This run uses the ASAP7 PDK with modified .lib files. The gates' delay, capacitance and power values were changed, so the results differ from those of the original ASAP7. The other PDK files (.lef, .gds, wire RC) are unchanged.

## config.mk

```make
export PLATFORM = asap7
export DESIGN_NAME = ex_mul_seq
export DESIGN_NICKNAME = d
export VERILOG_FILES = /design/src/rtl/alu_pkg.sv /design/src/rtl/alu_port_mux.sv /design/src/rtl/ex_mul_seq.sv
export SDC_FILE = /design/constraint.sdc
export NUM_CORES = 1
export LEC_CHECK = 0
export ABC_CLOCK_PERIOD_IN_PS = 510
export BUFFER_PORTS_ARGS = -buffer_cell BUFx4_ASAP7_75t_R
export CORE_MARGIN = 1.5
export CORE_UTILIZATION = 40
export CORNER = WC
export DETAILED_ROUTE_END_ITERATION = 10
export PLACE_DENSITY_LB_ADDON = 0.25
export SLEW_MARGIN = 40
export SYNTH_ARGS = -nofsm -noshare
export SYNTH_HDL_FRONTEND = slang
export SYNTH_HIERARCHICAL = 1
export SYNTH_MINIMUM_KEEP_SIZE = 0
export SYNTH_SLANG_ARGS = --single-unit
export WC_NLDM_LIB_FILES = /design/modified/asap7sc7p5t_AO_RVT_SS_nldm_211120.lib /design/modified/asap7sc7p5t_INVBUF_RVT_SS_nldm_220122.lib /design/modified/asap7sc7p5t_OA_RVT_SS_nldm_211120.lib /design/modified/asap7sc7p5t_SIMPLE_RVT_SS_nldm_211120.lib /design/modified/asap7sc7p5t_SEQ_RVT_SS_nldm_220123.lib
```

## constraint.sdc

```tcl
# times in ps, capacitances in fF
create_clock -name clk -period 510 [get_ports clk]
set_input_delay 25.5 -clock clk [delete_from_list [all_inputs] [get_ports clk]]
set_output_delay 25.5 -clock clk [all_outputs]
set_load 1 [all_outputs]
```

## src/rtl/alu_pkg.sv

```systemverilog
// alu_pkg: ALU operation encodings, multiply sequencer states and datapath width
package alu_pkg;
  localparam int WIDTH = 16;
  typedef enum logic [2:0] {ADD, SUB, NAND, XOR, NOR, SLL, SRL, SRA} alu_op_t;
  typedef enum logic [1:0] {IDLE, RUN, DONE} mul_state_t;
endpackage

```

## src/rtl/alu_port_mux.sv

```systemverilog
// alu_port_mux: selects sequencer or pipeline values onto the ALU operand/op port
module alu_port_mux #(
  parameter int W = 16
) (
  input  logic         sel,
  input  logic [W-1:0] run_a,
  input  logic [W-1:0] run_b,
  input  logic [2:0]   run_op,
  input  logic [3:0]   run_shamt,
  input  logic [W-1:0] pipe_a,
  input  logic [W-1:0] pipe_b,
  input  logic [2:0]   pipe_op,
  input  logic [3:0]   pipe_shamt,
  output logic [W-1:0] alu_a,
  output logic [W-1:0] alu_b,
  output logic [2:0]   alu_op,
  output logic [3:0]   alu_shamt
);
  always_comb begin
    alu_a     = sel ? run_a     : pipe_a;
    alu_b     = sel ? run_b     : pipe_b;
    alu_op    = sel ? run_op    : pipe_op;
    alu_shamt = sel ? run_shamt : pipe_shamt;
  end
endmodule

```

## src/rtl/ex_mul_seq.sv

```systemverilog
// ex_mul_seq: multi-cycle shift-add multiplier borrowing the EX-stage ALU, stalling the front end
module ex_mul_seq #(
  parameter int WIDTH = 16,
  parameter int CNT_W = 4
) (
  input  logic             clk,
  input  logic             rst,
  input  logic             start,
  input  logic [WIDTH-1:0] mul_a,
  input  logic [WIDTH-1:0] mul_b,
  input  logic [WIDTH-1:0] pipe_a,
  input  logic [WIDTH-1:0] pipe_b,
  input  logic [2:0]       pipe_op,
  input  logic [3:0]       pipe_shamt,
  output logic [WIDTH-1:0] alu_a,
  output logic [WIDTH-1:0] alu_b,
  output logic [2:0]       alu_op,
  output logic [3:0]       alu_shamt,
  input  logic [WIDTH-1:0] alu_result,
  output logic             stall,
  output logic             done,
  output logic [WIDTH-1:0] product,
  output logic             mul_ovf
);
  import alu_pkg::*;
  mul_state_t state;
  logic [WIDTH-1:0] acc, mcand, mplier, acc_n;
  logic [CNT_W-1:0] cnt;
  logic ovf, ovf_n, last;
  always_comb begin
    acc_n = mplier[0] ? alu_result : acc;
    ovf_n = ovf | (mplier[0] & (alu_result < acc)) | (mcand[WIDTH-1] & |mplier[WIDTH-1:1]);
    last  = ~|mplier[WIDTH-1:1] | (cnt == CNT_W'(WIDTH - 1));
    stall = (state == IDLE && start) || state == RUN;
  end
  always_ff @(posedge clk) begin
    if (rst) begin
      state   <= IDLE;
      acc     <= '0;
      mcand   <= '0;
      mplier  <= '0;
      cnt     <= '0;
      ovf     <= 1'b0;
      done    <= 1'b0;
      product <= '0;
      mul_ovf <= 1'b0;
    end else begin
      done <= 1'b0;
      if (state == IDLE && start) begin
        acc    <= '0;
        mcand  <= mul_a;
        mplier <= mul_b;
        cnt    <= '0;
        ovf    <= 1'b0;
        state  <= RUN;
      end else if (state == RUN) begin
        acc    <= acc_n;
        mcand  <= mcand << 1;
        mplier <= mplier >> 1;
        cnt    <= cnt + 1'b1;
        ovf    <= ovf_n;
        if (last) begin
          state   <= DONE;
          done    <= 1'b1;
          product <= acc_n;
          mul_ovf <= ovf_n;
        end
      end else if (state == DONE) begin
        state <= IDLE;
      end
    end
  end
  alu_port_mux #(.W(WIDTH)) u_mux (
    .sel(state == RUN),
    .run_a(acc),
    .run_b(mcand),
    .run_op(ADD),
    .run_shamt(4'd0),
    .pipe_a(pipe_a),
    .pipe_b(pipe_b),
    .pipe_op(pipe_op),
    .pipe_shamt(pipe_shamt),
    .alu_a(alu_a),
    .alu_b(alu_b),
    .alu_op(alu_op),
    .alu_shamt(alu_shamt)
  );
endmodule

```

## asap7_excerpts/config.mk

```make
# Excerpt of asap7/config.mk
# The design's config.mk overrides what is set with ?=.
export DONT_USE_CELLS          = *x1p*_ASAP7* *xp*_ASAP7*
export DONT_USE_CELLS          += SDF* ICG*
export MIN_ROUTING_LAYER       ?= M2
export MIN_CLK_ROUTING_LAYER   ?= M4
export MAX_ROUTING_LAYER       ?= M7
```

## asap7_excerpts/tech.lef

```lef
# Excerpt of asap7/lef/asap7_tech_1x_201209.lef
LAYER M2
  TYPE ROUTING ;
  DIRECTION HORIZONTAL ;
  WIDTH 0.018 ;
  PITCH 0.045 0.036 ;
END M2
LAYER M3
  TYPE ROUTING ;
  DIRECTION VERTICAL ;
  PITCH 0.036 ;
  WIDTH 0.018 ;
END M3
LAYER M4
  TYPE ROUTING ;
  DIRECTION HORIZONTAL ;
  PITCH 0.048 ;
  WIDTH 0.024 ;
END M4
LAYER M5
  TYPE ROUTING ;
  DIRECTION VERTICAL ;
  PITCH 0.048 ;
  WIDTH 0.024 ;
END M5
LAYER M6
  TYPE ROUTING ;
  DIRECTION HORIZONTAL ;
  PITCH 0.064 ;
  WIDTH 0.032 ;
END M6
LAYER M7
  TYPE ROUTING ;
  DIRECTION VERTICAL ;
  PITCH 0.064 ;
  WIDTH 0.032 ;
  TYPE ROUTING ;
  DIRECTION VERTICAL ;
END M7
# Excerpt of asap7/lef/asap7sc7p5t_28_R_1x_220121a.lef
SITE asap7sc7p5t
  CLASS CORE ;
  SIZE 0.054 BY 0.270 ;
END asap7sc7p5t
```

## asap7_excerpts/setRC.tcl

```tcl
# Excerpt of asap7/setRC.tcl
# Resistance in kohm and capacitance in fF, per um of wire. Final timing uses extracted values instead.
set_layer_rc -layer M2 -resistance 4.62311E-02 -capacitance 1.84542E-01
set_layer_rc -layer M3 -resistance 3.63251E-02 -capacitance 1.53955E-01
set_layer_rc -layer M4 -resistance 2.03083E-02 -capacitance 1.89434E-01
set_layer_rc -layer M5 -resistance 1.93005E-02 -capacitance 1.71593E-01
set_layer_rc -layer M6 -resistance 1.18619E-02 -capacitance 1.76146E-01
set_layer_rc -layer M7 -resistance 1.25311E-02 -capacitance 1.47030E-01
set_wire_rc -signal -resistance 3.23151E-02 -capacitance 1.73323E-01
set_wire_rc -clock -resistance 5.13971E-02 -capacitance 1.44549E-01
```

## asap7_excerpts/modified/cells.lib

```liberty
/* Modified .lib (not the original ASAP7 values) */
/* Excerpt of the modified library that the flow read. Cells: for some kinds of gate, the type with
   the most instances after synthesis. It also covers part of the worst setup path after synthesis.
   Delay tables are given for some arcs of that path, cut to the rows and columns near its slews and
   loads. Of an arc's conditions, only those that set its delay on the path are kept. The other
   tables are samples, cut to their first index points. All files have the units and conditions of
   the first. Everything else is left out. */
/* /design/modified/asap7sc7p5t_AO_RVT_SS_nldm_211120.lib (modified) */
library (asap7sc7p5t_AO_RVT_SS_nldm_211120) {
  delay_model : table_lookup;
  capacitive_load_unit (1,ff);
  leakage_power_unit : "1pW";
  time_unit : "1ps";
  voltage_unit : "1V";
  nom_voltage : 0.63;
  lu_table_template (delay_template_7x7_x1) {
    variable_1 : input_net_transition;
    variable_2 : total_output_net_capacitance;
  }
  cell (AO21x1_ASAP7_75t_R) {
    area : 0.08748;
    leakage_power () {
      value : 686.095;
    }
    pin (Y) {
      direction : output;
      function : "(A1 * A2) + (B)";
    }
    pin (A1) {
      direction : input;
      capacitance : 0.710018;
    }
    pin (A2) {
      direction : input;
      capacitance : 0.728988;
    }
    pin (B) {
      direction : input;
      capacitance : 0.730215;
    }
  }
  cell (AO21x2_ASAP7_75t_R) {
    area : 0.10206;
    pin (Y) {
      direction : output;
      function : "(A1 * A2) + (B)";
      timing () {
        related_pin : "B";
        timing_sense : positive_unate;
        timing_type : combinational;
        when : "(!A1 * A2)";
        cell_fall (delay_template_7x7_x1) {
          index_1 ("10, 20");
          index_2 ("1.44, 2.88");
          values ( \
            "51.2614, 58.1291", \
            "54.2984, 61.1766" \
          );
        }
      }
    }
    pin (A1) {
      direction : input;
      capacitance : 0.710635;
    }
    pin (A2) {
      direction : input;
      capacitance : 0.730967;
    }
    pin (B) {
      direction : input;
      capacitance : 0.731797;
    }
  }
}
/* /design/modified/asap7sc7p5t_INVBUF_RVT_SS_nldm_220122.lib (modified) */
library (asap7sc7p5t_INVBUF_RVT_SS_nldm_211120) {
  lu_table_template (delay_template_7x7_x1) {
    variable_1 : input_net_transition;
    variable_2 : total_output_net_capacitance;
  }
  cell (BUFx2_ASAP7_75t_R) {
    area : 0.0729;
    leakage_power () {
      value : 829.796;
    }
    pin (Y) {
      direction : output;
      function : "A";
    }
    pin (A) {
      direction : input;
      capacitance : 0.62806;
    }
  }
  cell (BUFx4f_ASAP7_75t_R) {
    area : 0.11664;
    pin (Y) {
      direction : output;
      function : "A";
      timing () {
        related_pin : "A";
        timing_sense : positive_unate;
        timing_type : combinational;
        cell_fall (delay_template_7x7_x1) {
          index_1 ("40, 80, 160");
          index_2 ("5.76, 11.52, 23.04");
          values ( \
            "39.5555, 46.7387, 59.8895", \
            "49.4698, 56.895, 70.3094", \
            "62.5428, 70.4555, 84.0853" \
          );
        }
      }
    }
    pin (A) {
      direction : input;
      capacitance : 1.17628;
    }
  }
  cell (BUFx6f_ASAP7_75t_R) {
    area : 0.1458;
    pin (Y) {
      direction : output;
      function : "A";
      timing () {
        related_pin : "A";
        timing_sense : positive_unate;
        timing_type : combinational;
        cell_fall (delay_template_7x7_x1) {
          index_1 ("10, 20, 40");
          index_2 ("2.88, 5.76, 11.52");
          values ( \
            "23.2991, 26.3517, 31.4887", \
            "26.5035, 29.6171, 34.8111", \
            "32.8337, 35.9685, 41.1352" \
          );
        }
      }
    }
    pin (A) {
      direction : input;
      capacitance : 1.38786;
    }
  }
  cell (INVx1_ASAP7_75t_R) {
    area : 0.04374;
    leakage_power () {
      value : 410.152;
    }
    pin (Y) {
      direction : output;
      function : "!A";
    }
    pin (A) {
      direction : input;
      capacitance : 0.555615;
    }
  }
  cell (INVx2_ASAP7_75t_R) {
    area : 0.05832;
    pin (Y) {
      direction : output;
      function : "!A";
      timing () {
        related_pin : "A";
        timing_sense : negative_unate;
        timing_type : combinational;
        cell_fall (delay_template_7x7_x1) {
          index_1 ("80, 160");
          index_2 ("2.88, 5.76");
          values ( \
            "34.0417, 47.2041", \
            "46.0939, 64.5991" \
          );
        }
      }
    }
    pin (A) {
      direction : input;
      capacitance : 1.06499;
    }
  }
}
/* /design/modified/asap7sc7p5t_OA_RVT_SS_nldm_211120.lib (modified) */
library (asap7sc7p5t_OA_RVT_SS_nldm_211120) {
  lu_table_template (delay_template_7x7_x1) {
    variable_1 : input_net_transition;
    variable_2 : total_output_net_capacitance;
  }
  power_lut_template (power_template_7x7_x1) {
    variable_1 : input_transition_time;
    variable_2 : total_output_net_capacitance;
  }
  cell (OA21x2_ASAP7_75t_R) {
    area : 0.10206;
    leakage_power () {
      value : 1846.8;
    }
    pin (Y) {
      direction : output;
      function : "(A1 * B) + (A2 * B)";
      timing () {
        related_pin : "A1";
        timing_sense : positive_unate;
        timing_type : combinational;
        cell_rise (delay_template_7x7_x1) {
          index_1 ("5, 10, 20");
          index_2 ("1.44, 2.88, 5.76");
          values ( \
            "40.4644, 48.2393, 61.8096", \
            "42.5161, 50.3017, 63.8765", \
            "47.1421, 54.8907, 68.4757" \
          );
        }
      }
      internal_power () {
        related_pin : "B";
        when : "(!A1 * A2)";
        rise_power (power_template_7x7_x1) {
          index_1 ("5, 10");
          index_2 ("1.44, 2.88, 5.76");
          values ( \
            "0.139031, 0.145138, 0.150828", \
            "0.137085, 0.142978, 0.148766" \
          );
        }
      }
    }
    pin (A1) {
      direction : input;
      capacitance : 0.733597;
    }
    pin (A2) {
      direction : input;
      capacitance : 0.776381;
    }
    pin (B) {
      direction : input;
      capacitance : 0.760199;
    }
  }
}
/* /design/modified/asap7sc7p5t_SIMPLE_RVT_SS_nldm_211120.lib (modified) */
library (asap7sc7p5t_SIMPLE_RVT_SS_nldm_211120) {
  lu_table_template (delay_template_7x7_x1) {
    variable_1 : input_net_transition;
    variable_2 : total_output_net_capacitance;
  }
  power_lut_template (power_template_7x7_x1) {
    variable_1 : input_transition_time;
    variable_2 : total_output_net_capacitance;
  }
  cell (AND2x2_ASAP7_75t_R) {
    area : 0.08748;
    leakage_power () {
      value : 1287.32;
    }
    pin (Y) {
      direction : output;
      function : "(A * B)";
      internal_power () {
        related_pin : "B";
        rise_power (power_template_7x7_x1) {
          index_1 ("5, 10");
          index_2 ("1.44, 2.88");
          values ( \
            "0.136071, 0.142", \
            "0.134407, 0.139943" \
          );
        }
      }
    }
    pin (A) {
      direction : input;
      capacitance : 0.460921;
    }
    pin (B) {
      direction : input;
      capacitance : 0.5051;
    }
  }
  cell (AND2x4_ASAP7_75t_R) {
    area : 0.1458;
    pin (Y) {
      direction : output;
      function : "(A * B)";
      timing () {
        related_pin : "A";
        timing_sense : positive_unate;
        timing_type : combinational;
        cell_fall (delay_template_7x7_x1) {
          index_1 ("10, 20");
          index_2 ("2.88, 5.76");
          values ( \
            "30.2668, 34.9419", \
            "33.8165, 38.4801" \
          );
        }
      }
    }
    pin (A) {
      direction : input;
      capacitance : 0.981397;
    }
    pin (B) {
      direction : input;
      capacitance : 0.942319;
    }
  }
  cell (MAJx2_ASAP7_75t_R) {
    area : 0.13122;
    leakage_power () {
      value : 1399.14;
    }
    pin (Y) {
      direction : output;
      function : "(A * B) + (A * C) + (B * C)";
      timing () {
        related_pin : "A";
        timing_sense : positive_unate;
        timing_type : combinational;
        cell_rise (delay_template_7x7_x1) {
          index_1 ("5, 10");
          index_2 ("1.44, 2.88, 5.76");
          values ( \
            "29.8074, 35.3435, 44.9305", \
            "31.2413, 36.762, 46.3606" \
          );
        }
      }
    }
    pin (A) {
      direction : input;
      capacitance : 0.689291;
    }
    pin (B) {
      direction : input;
      capacitance : 1.29733;
    }
    pin (C) {
      direction : input;
      capacitance : 1.09445;
    }
  }
  cell (NAND2x1_ASAP7_75t_R) {
    area : 0.08748;
    leakage_power () {
      value : 428.358;
    }
    pin (Y) {
      direction : output;
      function : "(!A) + (!B)";
      timing () {
        related_pin : "A";
        timing_sense : negative_unate;
        timing_type : combinational;
        cell_rise (delay_template_7x7_x1) {
          index_1 ("20, 40, 80, 160");
          index_2 ("5.76, 11.52");
          values ( \
            "49.9466, 84.6088", \
            "56.7316, 91.4962", \
            "71.1463, 106.016", \
            "96.7326, 134.51" \
          );
        }
      }
    }
    pin (A) {
      direction : input;
      capacitance : 1.14687;
    }
    pin (B) {
      direction : input;
      capacitance : 1.14631;
    }
  }
  cell (NOR2x1_ASAP7_75t_R) {
    area : 0.08748;
    leakage_power () {
      value : 649.214;
    }
    pin (Y) {
      direction : output;
      function : "(!A * !B)";
      timing () {
        related_pin : "A";
        timing_sense : negative_unate;
        timing_type : combinational;
        cell_rise (delay_template_7x7_x1) {
          index_1 ("5, 10, 20");
          index_2 ("0.72, 1.44, 2.88");
          values ( \
            "12.4108, 16.5494, 24.7362", \
            "13.8634, 18.0326, 26.2531", \
            "16.378, 20.5784, 28.8489" \
          );
        }
      }
    }
    pin (A) {
      direction : input;
      capacitance : 1.05303;
    }
    pin (B) {
      direction : input;
      capacitance : 1.07033;
    }
  }
  cell (OR2x2_ASAP7_75t_R) {
    area : 0.08748;
    leakage_power () {
      value : 956.179;
    }
    pin (Y) {
      direction : output;
      function : "(A) + (B)";
      timing () {
        related_pin : "A";
        timing_sense : positive_unate;
        timing_type : combinational;
        cell_rise (delay_template_7x7_x1) {
          index_1 ("5, 10, 20");
          index_2 ("1.44, 2.88, 5.76");
          values ( \
            "28.36, 34.1287, 44.5696", \
            "30.4073, 36.1705, 46.6442", \
            "34.2863, 40.0347, 50.4832" \
          );
        }
      }
    }
    pin (A) {
      direction : input;
      capacitance : 0.515607;
    }
    pin (B) {
      direction : input;
      capacitance : 0.530635;
    }
  }
  cell (TIELOx1_ASAP7_75t_R) {
    area : 0.04374;
    leakage_power () {
      value : 0.911661;
    }
    pin (L) {
      direction : output;
      function : "0";
    }
  }
  cell (XOR2x2_ASAP7_75t_R) {
    area : 0.16038;
    leakage_power () {
      value : 1645.77;
    }
    pin (Y) {
      direction : output;
      function : "(A * !B) + (!A * B)";
      timing () {
        related_pin : "A";
        timing_sense : positive_unate;
        timing_type : combinational;
        when : "!B";
        cell_rise (delay_template_7x7_x1) {
          index_1 ("5, 10");
          index_2 ("1.44, 2.88, 5.76");
          values ( \
            "29.1569, 34.5461, 43.8317", \
            "30.4426, 35.8203, 45.0993" \
          );
        }
      }
    }
    pin (A) {
      direction : input;
      capacitance : 1.2031;
    }
    pin (B) {
      direction : input;
      capacitance : 1.27964;
    }
  }
}
/* /design/modified/asap7sc7p5t_SEQ_RVT_SS_nldm_220123.lib (modified) */
library (asap7sc7p5t_SEQ_RVT_SS_nldm_220123) {
  lu_table_template (delay_template_7x7) {
    variable_1 : input_net_transition;
    variable_2 : total_output_net_capacitance;
  }
  power_lut_template (passive_power_template_7x1) {
    variable_1 : input_transition_time;
  }
  cell (DFFHQNx1_ASAP7_75t_R) {
    area : 0.2916;
    leakage_power () {
      value : 1668.57;
    }
    pin (QN) {
      direction : output;
      function : "IQN";
      timing () {
        related_pin : "CLK";
        timing_sense : non_unate;
        timing_type : rising_edge;
        cell_rise (delay_template_7x7) {
          index_1 ("5, 10");
          index_2 ("1.44, 2.88");
          values ( \
            "105.618, 122.885", \
            "108.104, 125.379" \
          );
        }
      }
    }
    pin (CLK) {
      direction : input;
      capacitance : 0.602961;
      internal_power () {
        when : "(!D * !QN)";
        fall_power (passive_power_template_7x1) {
          index_1 ("5, 10, 20");
          values ( \
            "0.537049, 0.534547, 0.529671" \
          );
        }
      }
    }
    pin (D) {
      direction : input;
      capacitance : 0.70838;
    }
    ff (IQN,IQNN) {
      clocked_on : "CLK";
      next_state : "!D";
    }
  }
}
```

Results with the modified .lib:
Yosys cells after proc, flatten, opt, wreduce, memory -nomap -nowiden
Cells that the tools add are included.
{"block": "classes", "n_addsub": 1, "magnitude_cmp": 1, "n_eq_ne": 5, "n_mux": 14, "bitwise": 7, "reduce_logical": 13}
{"operator": "2-to-1 mux 16 bit", "count": 7}
{"operator": "less-than comparator 16 bit", "count": 1}
{"operator": "OR reduction 15 bit", "count": 1}
{"operator": "2-to-1 mux 2 bit", "count": 3}
{"operator": "adder 4 x 1 -> 4 bit (second input constant)", "count": 1}
{"operator": "== test 4 bit (second input constant)", "count": 1}
{"operator": "2-to-1 mux 4 bit", "count": 1}
{"operator": "AND reduction 2 bit", "count": 2}
{"operator": "nonzero test 2 bit", "count": 2}
{"operator": "2-to-1 mux 3 bit", "count": 1}
{"operator": "inequality test 3 bit (second input constant)", "count": 1}
{"operator": "OR 1 bit", "count": 3}
{"operator": "AND reduction 3 bit", "count": 1}
{"operator": "nonzero test 3 bit", "count": 1}
{"operator": "OR reduction 3 bit", "count": 1}
{"operator": "AND 1 bit", "count": 2}
{"operator": "== test 2 x 1 -> 1 bit (second input constant)", "count": 1}
{"operator": "== test 2 bit (second input constant)", "count": 1}
{"operator": "zero test 2 bit", "count": 1}
{"operator": "2-to-1 mux 1 bit", "count": 2}
{"operator": "inequality test 2 bit (second input constant)", "count": 1}
{"operator": "inverter 1 bit", "count": 2}
{"operator": "OR reduction 2 bit", "count": 1}
{"operator": "logical AND 1 bit", "count": 1}
{"operator": "2 further kinds", "count": 2}
{"block": "totals", "register_bits": 73, "input_bits": 90, "wordCells": 51}

Depth between registers and ports, before layout
{"block": "logic_depth", "word_depth": 6, "mapped_depth": 9, "ltp_nobuf": 6}

Modules after synthesis
The synthesis kept the hierarchy.
{"module": "ex_mul_seq", "instances": 1, "cells_each": 441, "area_each_um2": 55.404, "seq_area_each_um2": 21.287}
{"module": "alu_port_mux", "instances": 1, "cells_each": 87, "area_each_um2": 8.588, "seq_area_each_um2": 0.000}

Worst setup path after synthesis
OpenSTA, ideal clock, no wires.
{"block": "synth_timing", "path_kind": "reg2out", "start": "register state[0]", "end": "output port alu_a[14]", "t_arrival_ps": 491.1, "required_ps": 484.5, "setup_slack_ps": -6.6, "stages_incl_launch_ff": 10, "n_path_buf": 4, "path_cell_list": "DFFHQNx1 INVx2 NAND2x1 INVx4 BUFx3 BUFx4f BUFx6f BUFx12f AND2x4 AO21x2"}
{"block": "synth_between", "elab_chain_len": 2}
{"element": "start, declared", "line": "ex_mul_seq.sv:26", "source": "mul_state_t state;"}
{"element": "start signal, assigned", "line": "ex_mul_seq.sv:38", "source": "state <= IDLE;"}
{"element": "start signal, assigned", "line": "ex_mul_seq.sv:55", "source": "state <= RUN;"}
{"element": "start signal, assigned", "line": "ex_mul_seq.sv:63", "source": "state <= DONE;"}
{"element": "== test 2 x 1 -> 1 bit", "line": "ex_mul_seq.sv:74", "source": ".sel(state == RUN),"}
{"element": "2-to-1 mux 16 bit", "line": "alu_port_mux.sv:20", "source": "alu_a = sel ? run_a : pipe_a;"}
{"element": "end, declared", "line": "ex_mul_seq.sv:15", "source": "output logic [WIDTH-1:0] alu_a,"}
Every way passes these cells.

Final worst setup path
{"block": "layout_timing", "start": "register state[0]", "end": "output port alu_b[14]"}
{"block": "layout_between", "elab_chain_len": 2}
{"element": "== test 2 x 1 -> 1 bit", "line": "ex_mul_seq.sv:74"}
{"element": "2-to-1 mux 16 bit", "line": "alu_port_mux.sv:21", "source": "alu_b = sel ? run_b : pipe_b;"}
{"element": "end, declared", "line": "ex_mul_seq.sv:16", "source": "output logic [WIDTH-1:0] alu_b,"}
Every way passes these cells.

Cells and area after synthesis, for the excerpt's cell types
{"cell": "DFFHQNx1", "count": 73, "area_um2": 21.287}
{"cell": "INVx1", "count": 55, "area_um2": 2.406}
{"cell": "AND2x2", "count": 53, "area_um2": 4.636}
{"cell": "AO21x1", "count": 51, "area_um2": 4.461}
{"cell": "OA21x2", "count": 49, "area_um2": 5.001}
{"cell": "NAND2x1", "count": 36, "area_um2": 3.149}
{"cell": "NOR2x1", "count": 31, "area_um2": 2.712}
{"cell": "BUFx2", "count": 25, "area_um2": 1.822}
{"cell": "OR2x2", "count": 21, "area_um2": 1.837}
{"cell": "XOR2x2", "count": 10, "area_um2": 1.604}
{"cell": "AND2x4", "count": 10, "area_um2": 1.458}
{"cell": "AO21x2", "count": 10, "area_um2": 1.021}
{"cell": "BUFx6f", "count": 3, "area_um2": 0.437}
{"cell": "MAJx2", "count": 2, "area_um2": 0.262}
{"cell": "BUFx4f", "count": 2, "area_um2": 0.233}
{"cell": "INVx2", "count": 1, "area_um2": 0.058}
{"cell": "TIELOx1", "count": 1, "area_um2": 0.044}
{"cell": "types not in the excerpt (21)", "count": 95, "area_um2": 11.562}
{"cell": "all cells", "count": 528, "area_um2": 63.992}

Slew, load and delay along the worst setup path after synthesis
OpenSTA, ideal clock, no wires.
{"block": "synth_path_start", "path_kind": "reg2out", "launch_clock_arrival_ps": 0.0}
{"cell": "DFFHQNx1", "pins": "CLK -> QN", "edge_in_out": "rise -> rise", "input_slew_ps": 0.0, "load_fF": 2.83, "arc_delay_ps": 119.7}
{"cell": "INVx2", "pins": "A -> Y", "edge_in_out": "rise -> fall", "input_slew_ps": 80.2, "load_fF": 3.72, "arc_delay_ps": 37.9}
{"cell": "NAND2x1", "pins": "A -> Y", "edge_in_out": "fall -> rise", "input_slew_ps": 40.4, "load_fF": 6.59, "arc_delay_ps": 61.9}
{"cell": "INVx4", "pins": "A -> Y", "edge_in_out": "rise -> fall", "input_slew_ps": 102.3, "load_fF": 3.15, "arc_delay_ps": 28.6}
{"cell": "BUFx3", "pins": "A -> Y", "edge_in_out": "fall -> fall", "input_slew_ps": 31.9, "load_fF": 12.33, "arc_delay_ps": 50.2}
{"cell": "BUFx4f", "pins": "A -> Y", "edge_in_out": "fall -> fall", "input_slew_ps": 43.7, "load_fF": 14.02, "arc_delay_ps": 50.5}
{"cell": "BUFx6f", "pins": "A -> Y", "edge_in_out": "fall -> fall", "input_slew_ps": 38.6, "load_fF": 6.75, "arc_delay_ps": 36.4}
{"cell": "BUFx12f", "pins": "A -> Y", "edge_in_out": "fall -> fall", "input_slew_ps": 17.6, "load_fF": 9.61, "arc_delay_ps": 28.1}
{"cell": "AND2x4", "pins": "A -> Y", "edge_in_out": "fall -> fall", "input_slew_ps": 14.9, "load_fF": 0.73, "arc_delay_ps": 28.5}
{"cell": "AO21x2", "pins": "B -> Y", "edge_in_out": "fall -> fall", "input_slew_ps": 10.1, "load_fF": 1.00, "arc_delay_ps": 49.2}
{"block": "synth_capture", "t_arrival_ps": 491.1, "required_ps": 484.5, "setup_slack_ps": -6.6}

Results with the modified .lib:
==> results.txt <==
Status - completed
Period minus WS final - 501.3 ps
DR iter-0 viols - 90
Largest net degree at the start of global routing - 43
Startpoint Class - flip-flop
Period utilization - 98.29%
Worst-Skew Late Latency - 92 ps
Wire per inst - 1.913 µm
IO Count - 148
Synth area leader - DFFHQNx1
CTS buffer count - 9
CP Cell Sequence - INVx2, NAND2x2, INVx6, BUFx16f, AND2x2, AO21x1, BUFx4
Port buffer count - 147
M3 Usage GRT - 14.69%
Worst slew pin tran - 156.2 ps
Via count - 5184
Vias/cell - 6.353
Chip width - 15.65 µm
Worst VDD drop - 1687 µV
# diodes - 0
Cell Rows - 46
WL final - 1.561 mm
Max cap viols - 0
GPL Wtd Cong - 0.5441
Area growth from synthesis to layout - 36.59%
Die Y - 15.65 µm
Max H-tree Level - 3
Leak Pwr - 654.5 nW
Mapped Cells - 528
First-pass GRT wire length - 2.472 mm
Power per cell area - 4708 mW/mm²
Remaining antenna violation count after routing - 0
GRT Overall Usage - 7.713%
Die Footprint - 244.9 µm²
Synth top area cells - DFFHQNx1 33%, OA21x2 7.8%, AND2x2 7.2%, AO21x1 7.0%, OA211x2 6.4%
Final count of hold timing violations - 0
CTS Sinks - 73
Clk slew on worst S/H paths - 42 ps
Routed wl M3 - 712 µm
Post-Layout Cell Count - 816
Fmax - 1995 MHz
Total Nets Final - 809
Vias in the first global route - 5015
Synth top area share - 33.26%
CTS tree - done
CP Class - flip-flop to primary output
Clk buf depth - 2
Crit path DAT - 476 ps
GRT M4 Usage - 3.110%
M4 Routed Length - 139 µm
Core ar. - 156.9 µm²
Seq/Total Area, Yosys - 33.26%
Grt M2 use - 17.16%
GRT Max-Usage Layer - M2
Worst EP required - 485 ps
Synth Area per Inst - 0.1212 µm²
Unrepaired setup endpoints after global routing - true
Clock Skew - 7.662 ps
Crit-path max FO - 21
WL M2 - 631 µm
Register bit total from synthesis - 73
Drt drc - 0
Rel. slew slack - 51.20%
Initial DRT Pass Iterations - 3
Initial Util - 40.78%
Placed insts - 762
Root buf cell - BUFx4
Slowest stage cell, crit path - DFFHQNx1
Max stage delay on crit path - 127 ps
Detail Placement HPWL - 1.174 mm
Global route overflow - 0
Hold/Removal Path Class - primary input to flip-flop
Setup crit end kind - primary output
Fin. max-slew vios - 0
Setup violators final - 0
Synth Cell Area - 63.99 µm²
Share of cells above drive strength 1 - 58.70%
Yosys warns - 33
Post-Route Utilization - 55.69%
Yosys cell types - 38
==> registers in the layout, summed over array words and instances (netlist names) <==
name and cells:
product 16, state 2, done 1, mcand 16, ovf 1, cnt 4
mul_ovf 1, acc 16, mplier 16
==> layer usage <==
metal,up-vias,part of all wire [%]
M7,-,0
M2,2673,40
M5,0,5.0
M6,0,0
M1,2140,-
M3,287,46
M4,84,8.9
==> cell type report <==
| class | count | area (µm²) |
|---|---|---|
| fill | 839 | 69.53 |
| multi-input combinational | 360 | 36.97 |
| sequential | 73 | 21.29 |
| timing repair buffer | 210 | 21.14 |
| inverter | 58 | 2.741 |
| tap | 92 | 2.683 |
| clock inverter | 6 | 1.239 |
| clock buffer | 10 | 1.035 |
| tie | 7 | 0.3062 |
==> cell usage after synthesis <==
| master | instances |
|---|---|
| INVx3 | 1 |
| TIELOx1 | 1 |
| AO22x1 | 4 |
| INVx4 | 1 |
| OR3x1 | 5 |
| BUFx4f | 2 |
| OR4x1 | 1 |
| AO211x2 | 1 |
| DFFHQNx1 | 73 |
| OA211x2 | 35 |
| AO32x1 | 1 |
| AND5x1 | 1 |
| NOR3x1 | 1 |
| NAND2x1 | 36 |
| MAJx2 | 2 |
| OAI21x1 | 3 |
| AOI22x1 | 16 |
| NOR2x1 | 31 |
| AND4x2 | 1 |
| INVx1 | 55 |
| BUFx12f | 1 |
| OR2x2 | 21 |
| BUFx3 | 5 |
| INVx2 | 1 |
| OA21x2 | 49 |
| AND2x2 | 53 |
| AND3x4 | 1 |
| BUFx2 | 25 |
| AOI221x1 | 2 |
| AOI21x1 | 2 |
| XOR2x2 | 10 |
| AO221x1 | 1 |
| AND2x4 | 10 |
| AO21x2 | 10 |
| AO21x1 | 51 |
| AND3x1 | 6 |
| AND4x1 | 6 |
| BUFx6f | 3 |
==> critical path, delay by kind of cell, from the launching register on <==
kind	cells	cell delay (ps)
buffers and inverters	4	136
DFF	1	127
and+or+nand+nor	2	68
AOI/OAI and AO/OA	1	45
==> timing repair <==
action                                 in CTS  in global routing
gates cloned                                0                  2
setup endpoints to repair                  40                 40
hold buffers                               12                 17
gates resized for setup                    16                 22
setup buffers                               5                  2
endpoints found under the hold margin      23                 17
==> metrics by stage <==
step                hold WS (ps)  cell area [µm²]  worst slack [ps]  power [W]  TNS (ps)
global route              0.4082            87.41            -8.841  0.0004248    -60.02
finish                     3.389            87.41             8.696  0.0004115         0
detailed placement         83.09            81.15             19.87  0.0003084         0
floorplan                  43.87            64.31             13.16  0.0002672         0
CTS                       0.1388            85.23            0.3643  0.0004083         0
global placement           81.39            80.85             34.95  0.0003068         0
==> placed cells by master (no fill, tap or decap), drive strengths merged, types with 10 or more instances in the layout <==
master	n
INV	61
AO21	61
DFFHQN	73
XOR2	10
OA211	35
OR2	21
AND2	63
AOI22	16
NAND2	36
NOR2	31
BUF	220
OA21	49
==> final timing paths <==
| path | startpoint | end | slack, ps | cells past startpoint |
|---|---|---|---|---|
| worst max-delay path | state[0]$_SDFFE_PP0P_ | alu_b[14] | 9 | 7 |
| worst min-delay path | mul_a[8] | mcand[8]$_SDFFE_PP0P_ | 3 | 4 |
| worst max register to register | state[1]$_SDFFE_PP0P_ | acc[5]$_SDFFE_PP0P_ | 25 | 6 |
| worst min register to register | mcand[0]$_SDFFE_PP0P_ | mcand[0]$_SDFFE_PP0P_ | 132 | 2 |
==> power by group <==
| part | internal [W] | leakage, nW | switching [W] |
|---|---|---|---|
| Sequential | 0.000172 | 101 | 0.00000525 |
| Clock | 0.0000363 | 13.3 | 0.0000642 |
| Combinational | 0.0000743 | 540 | 0.0000588 |
| Total | 0.000283 | 655 | 0.000128 |
==> cells by family after synthesis <==
kind of cell,count (synthesis),share of synthesized area [%]
flip-flops,73,33.26
adder cells (fa/ha/maj),2,0.4101
XOR/XNOR,10,2.506
AO/OA/AOI/OAI,175,29.55
buffers and inverters,94,9.091
other,1,0.06835
AND/OR/NAND/NOR,173,25.11
Power figures use the tool's default switching activity.
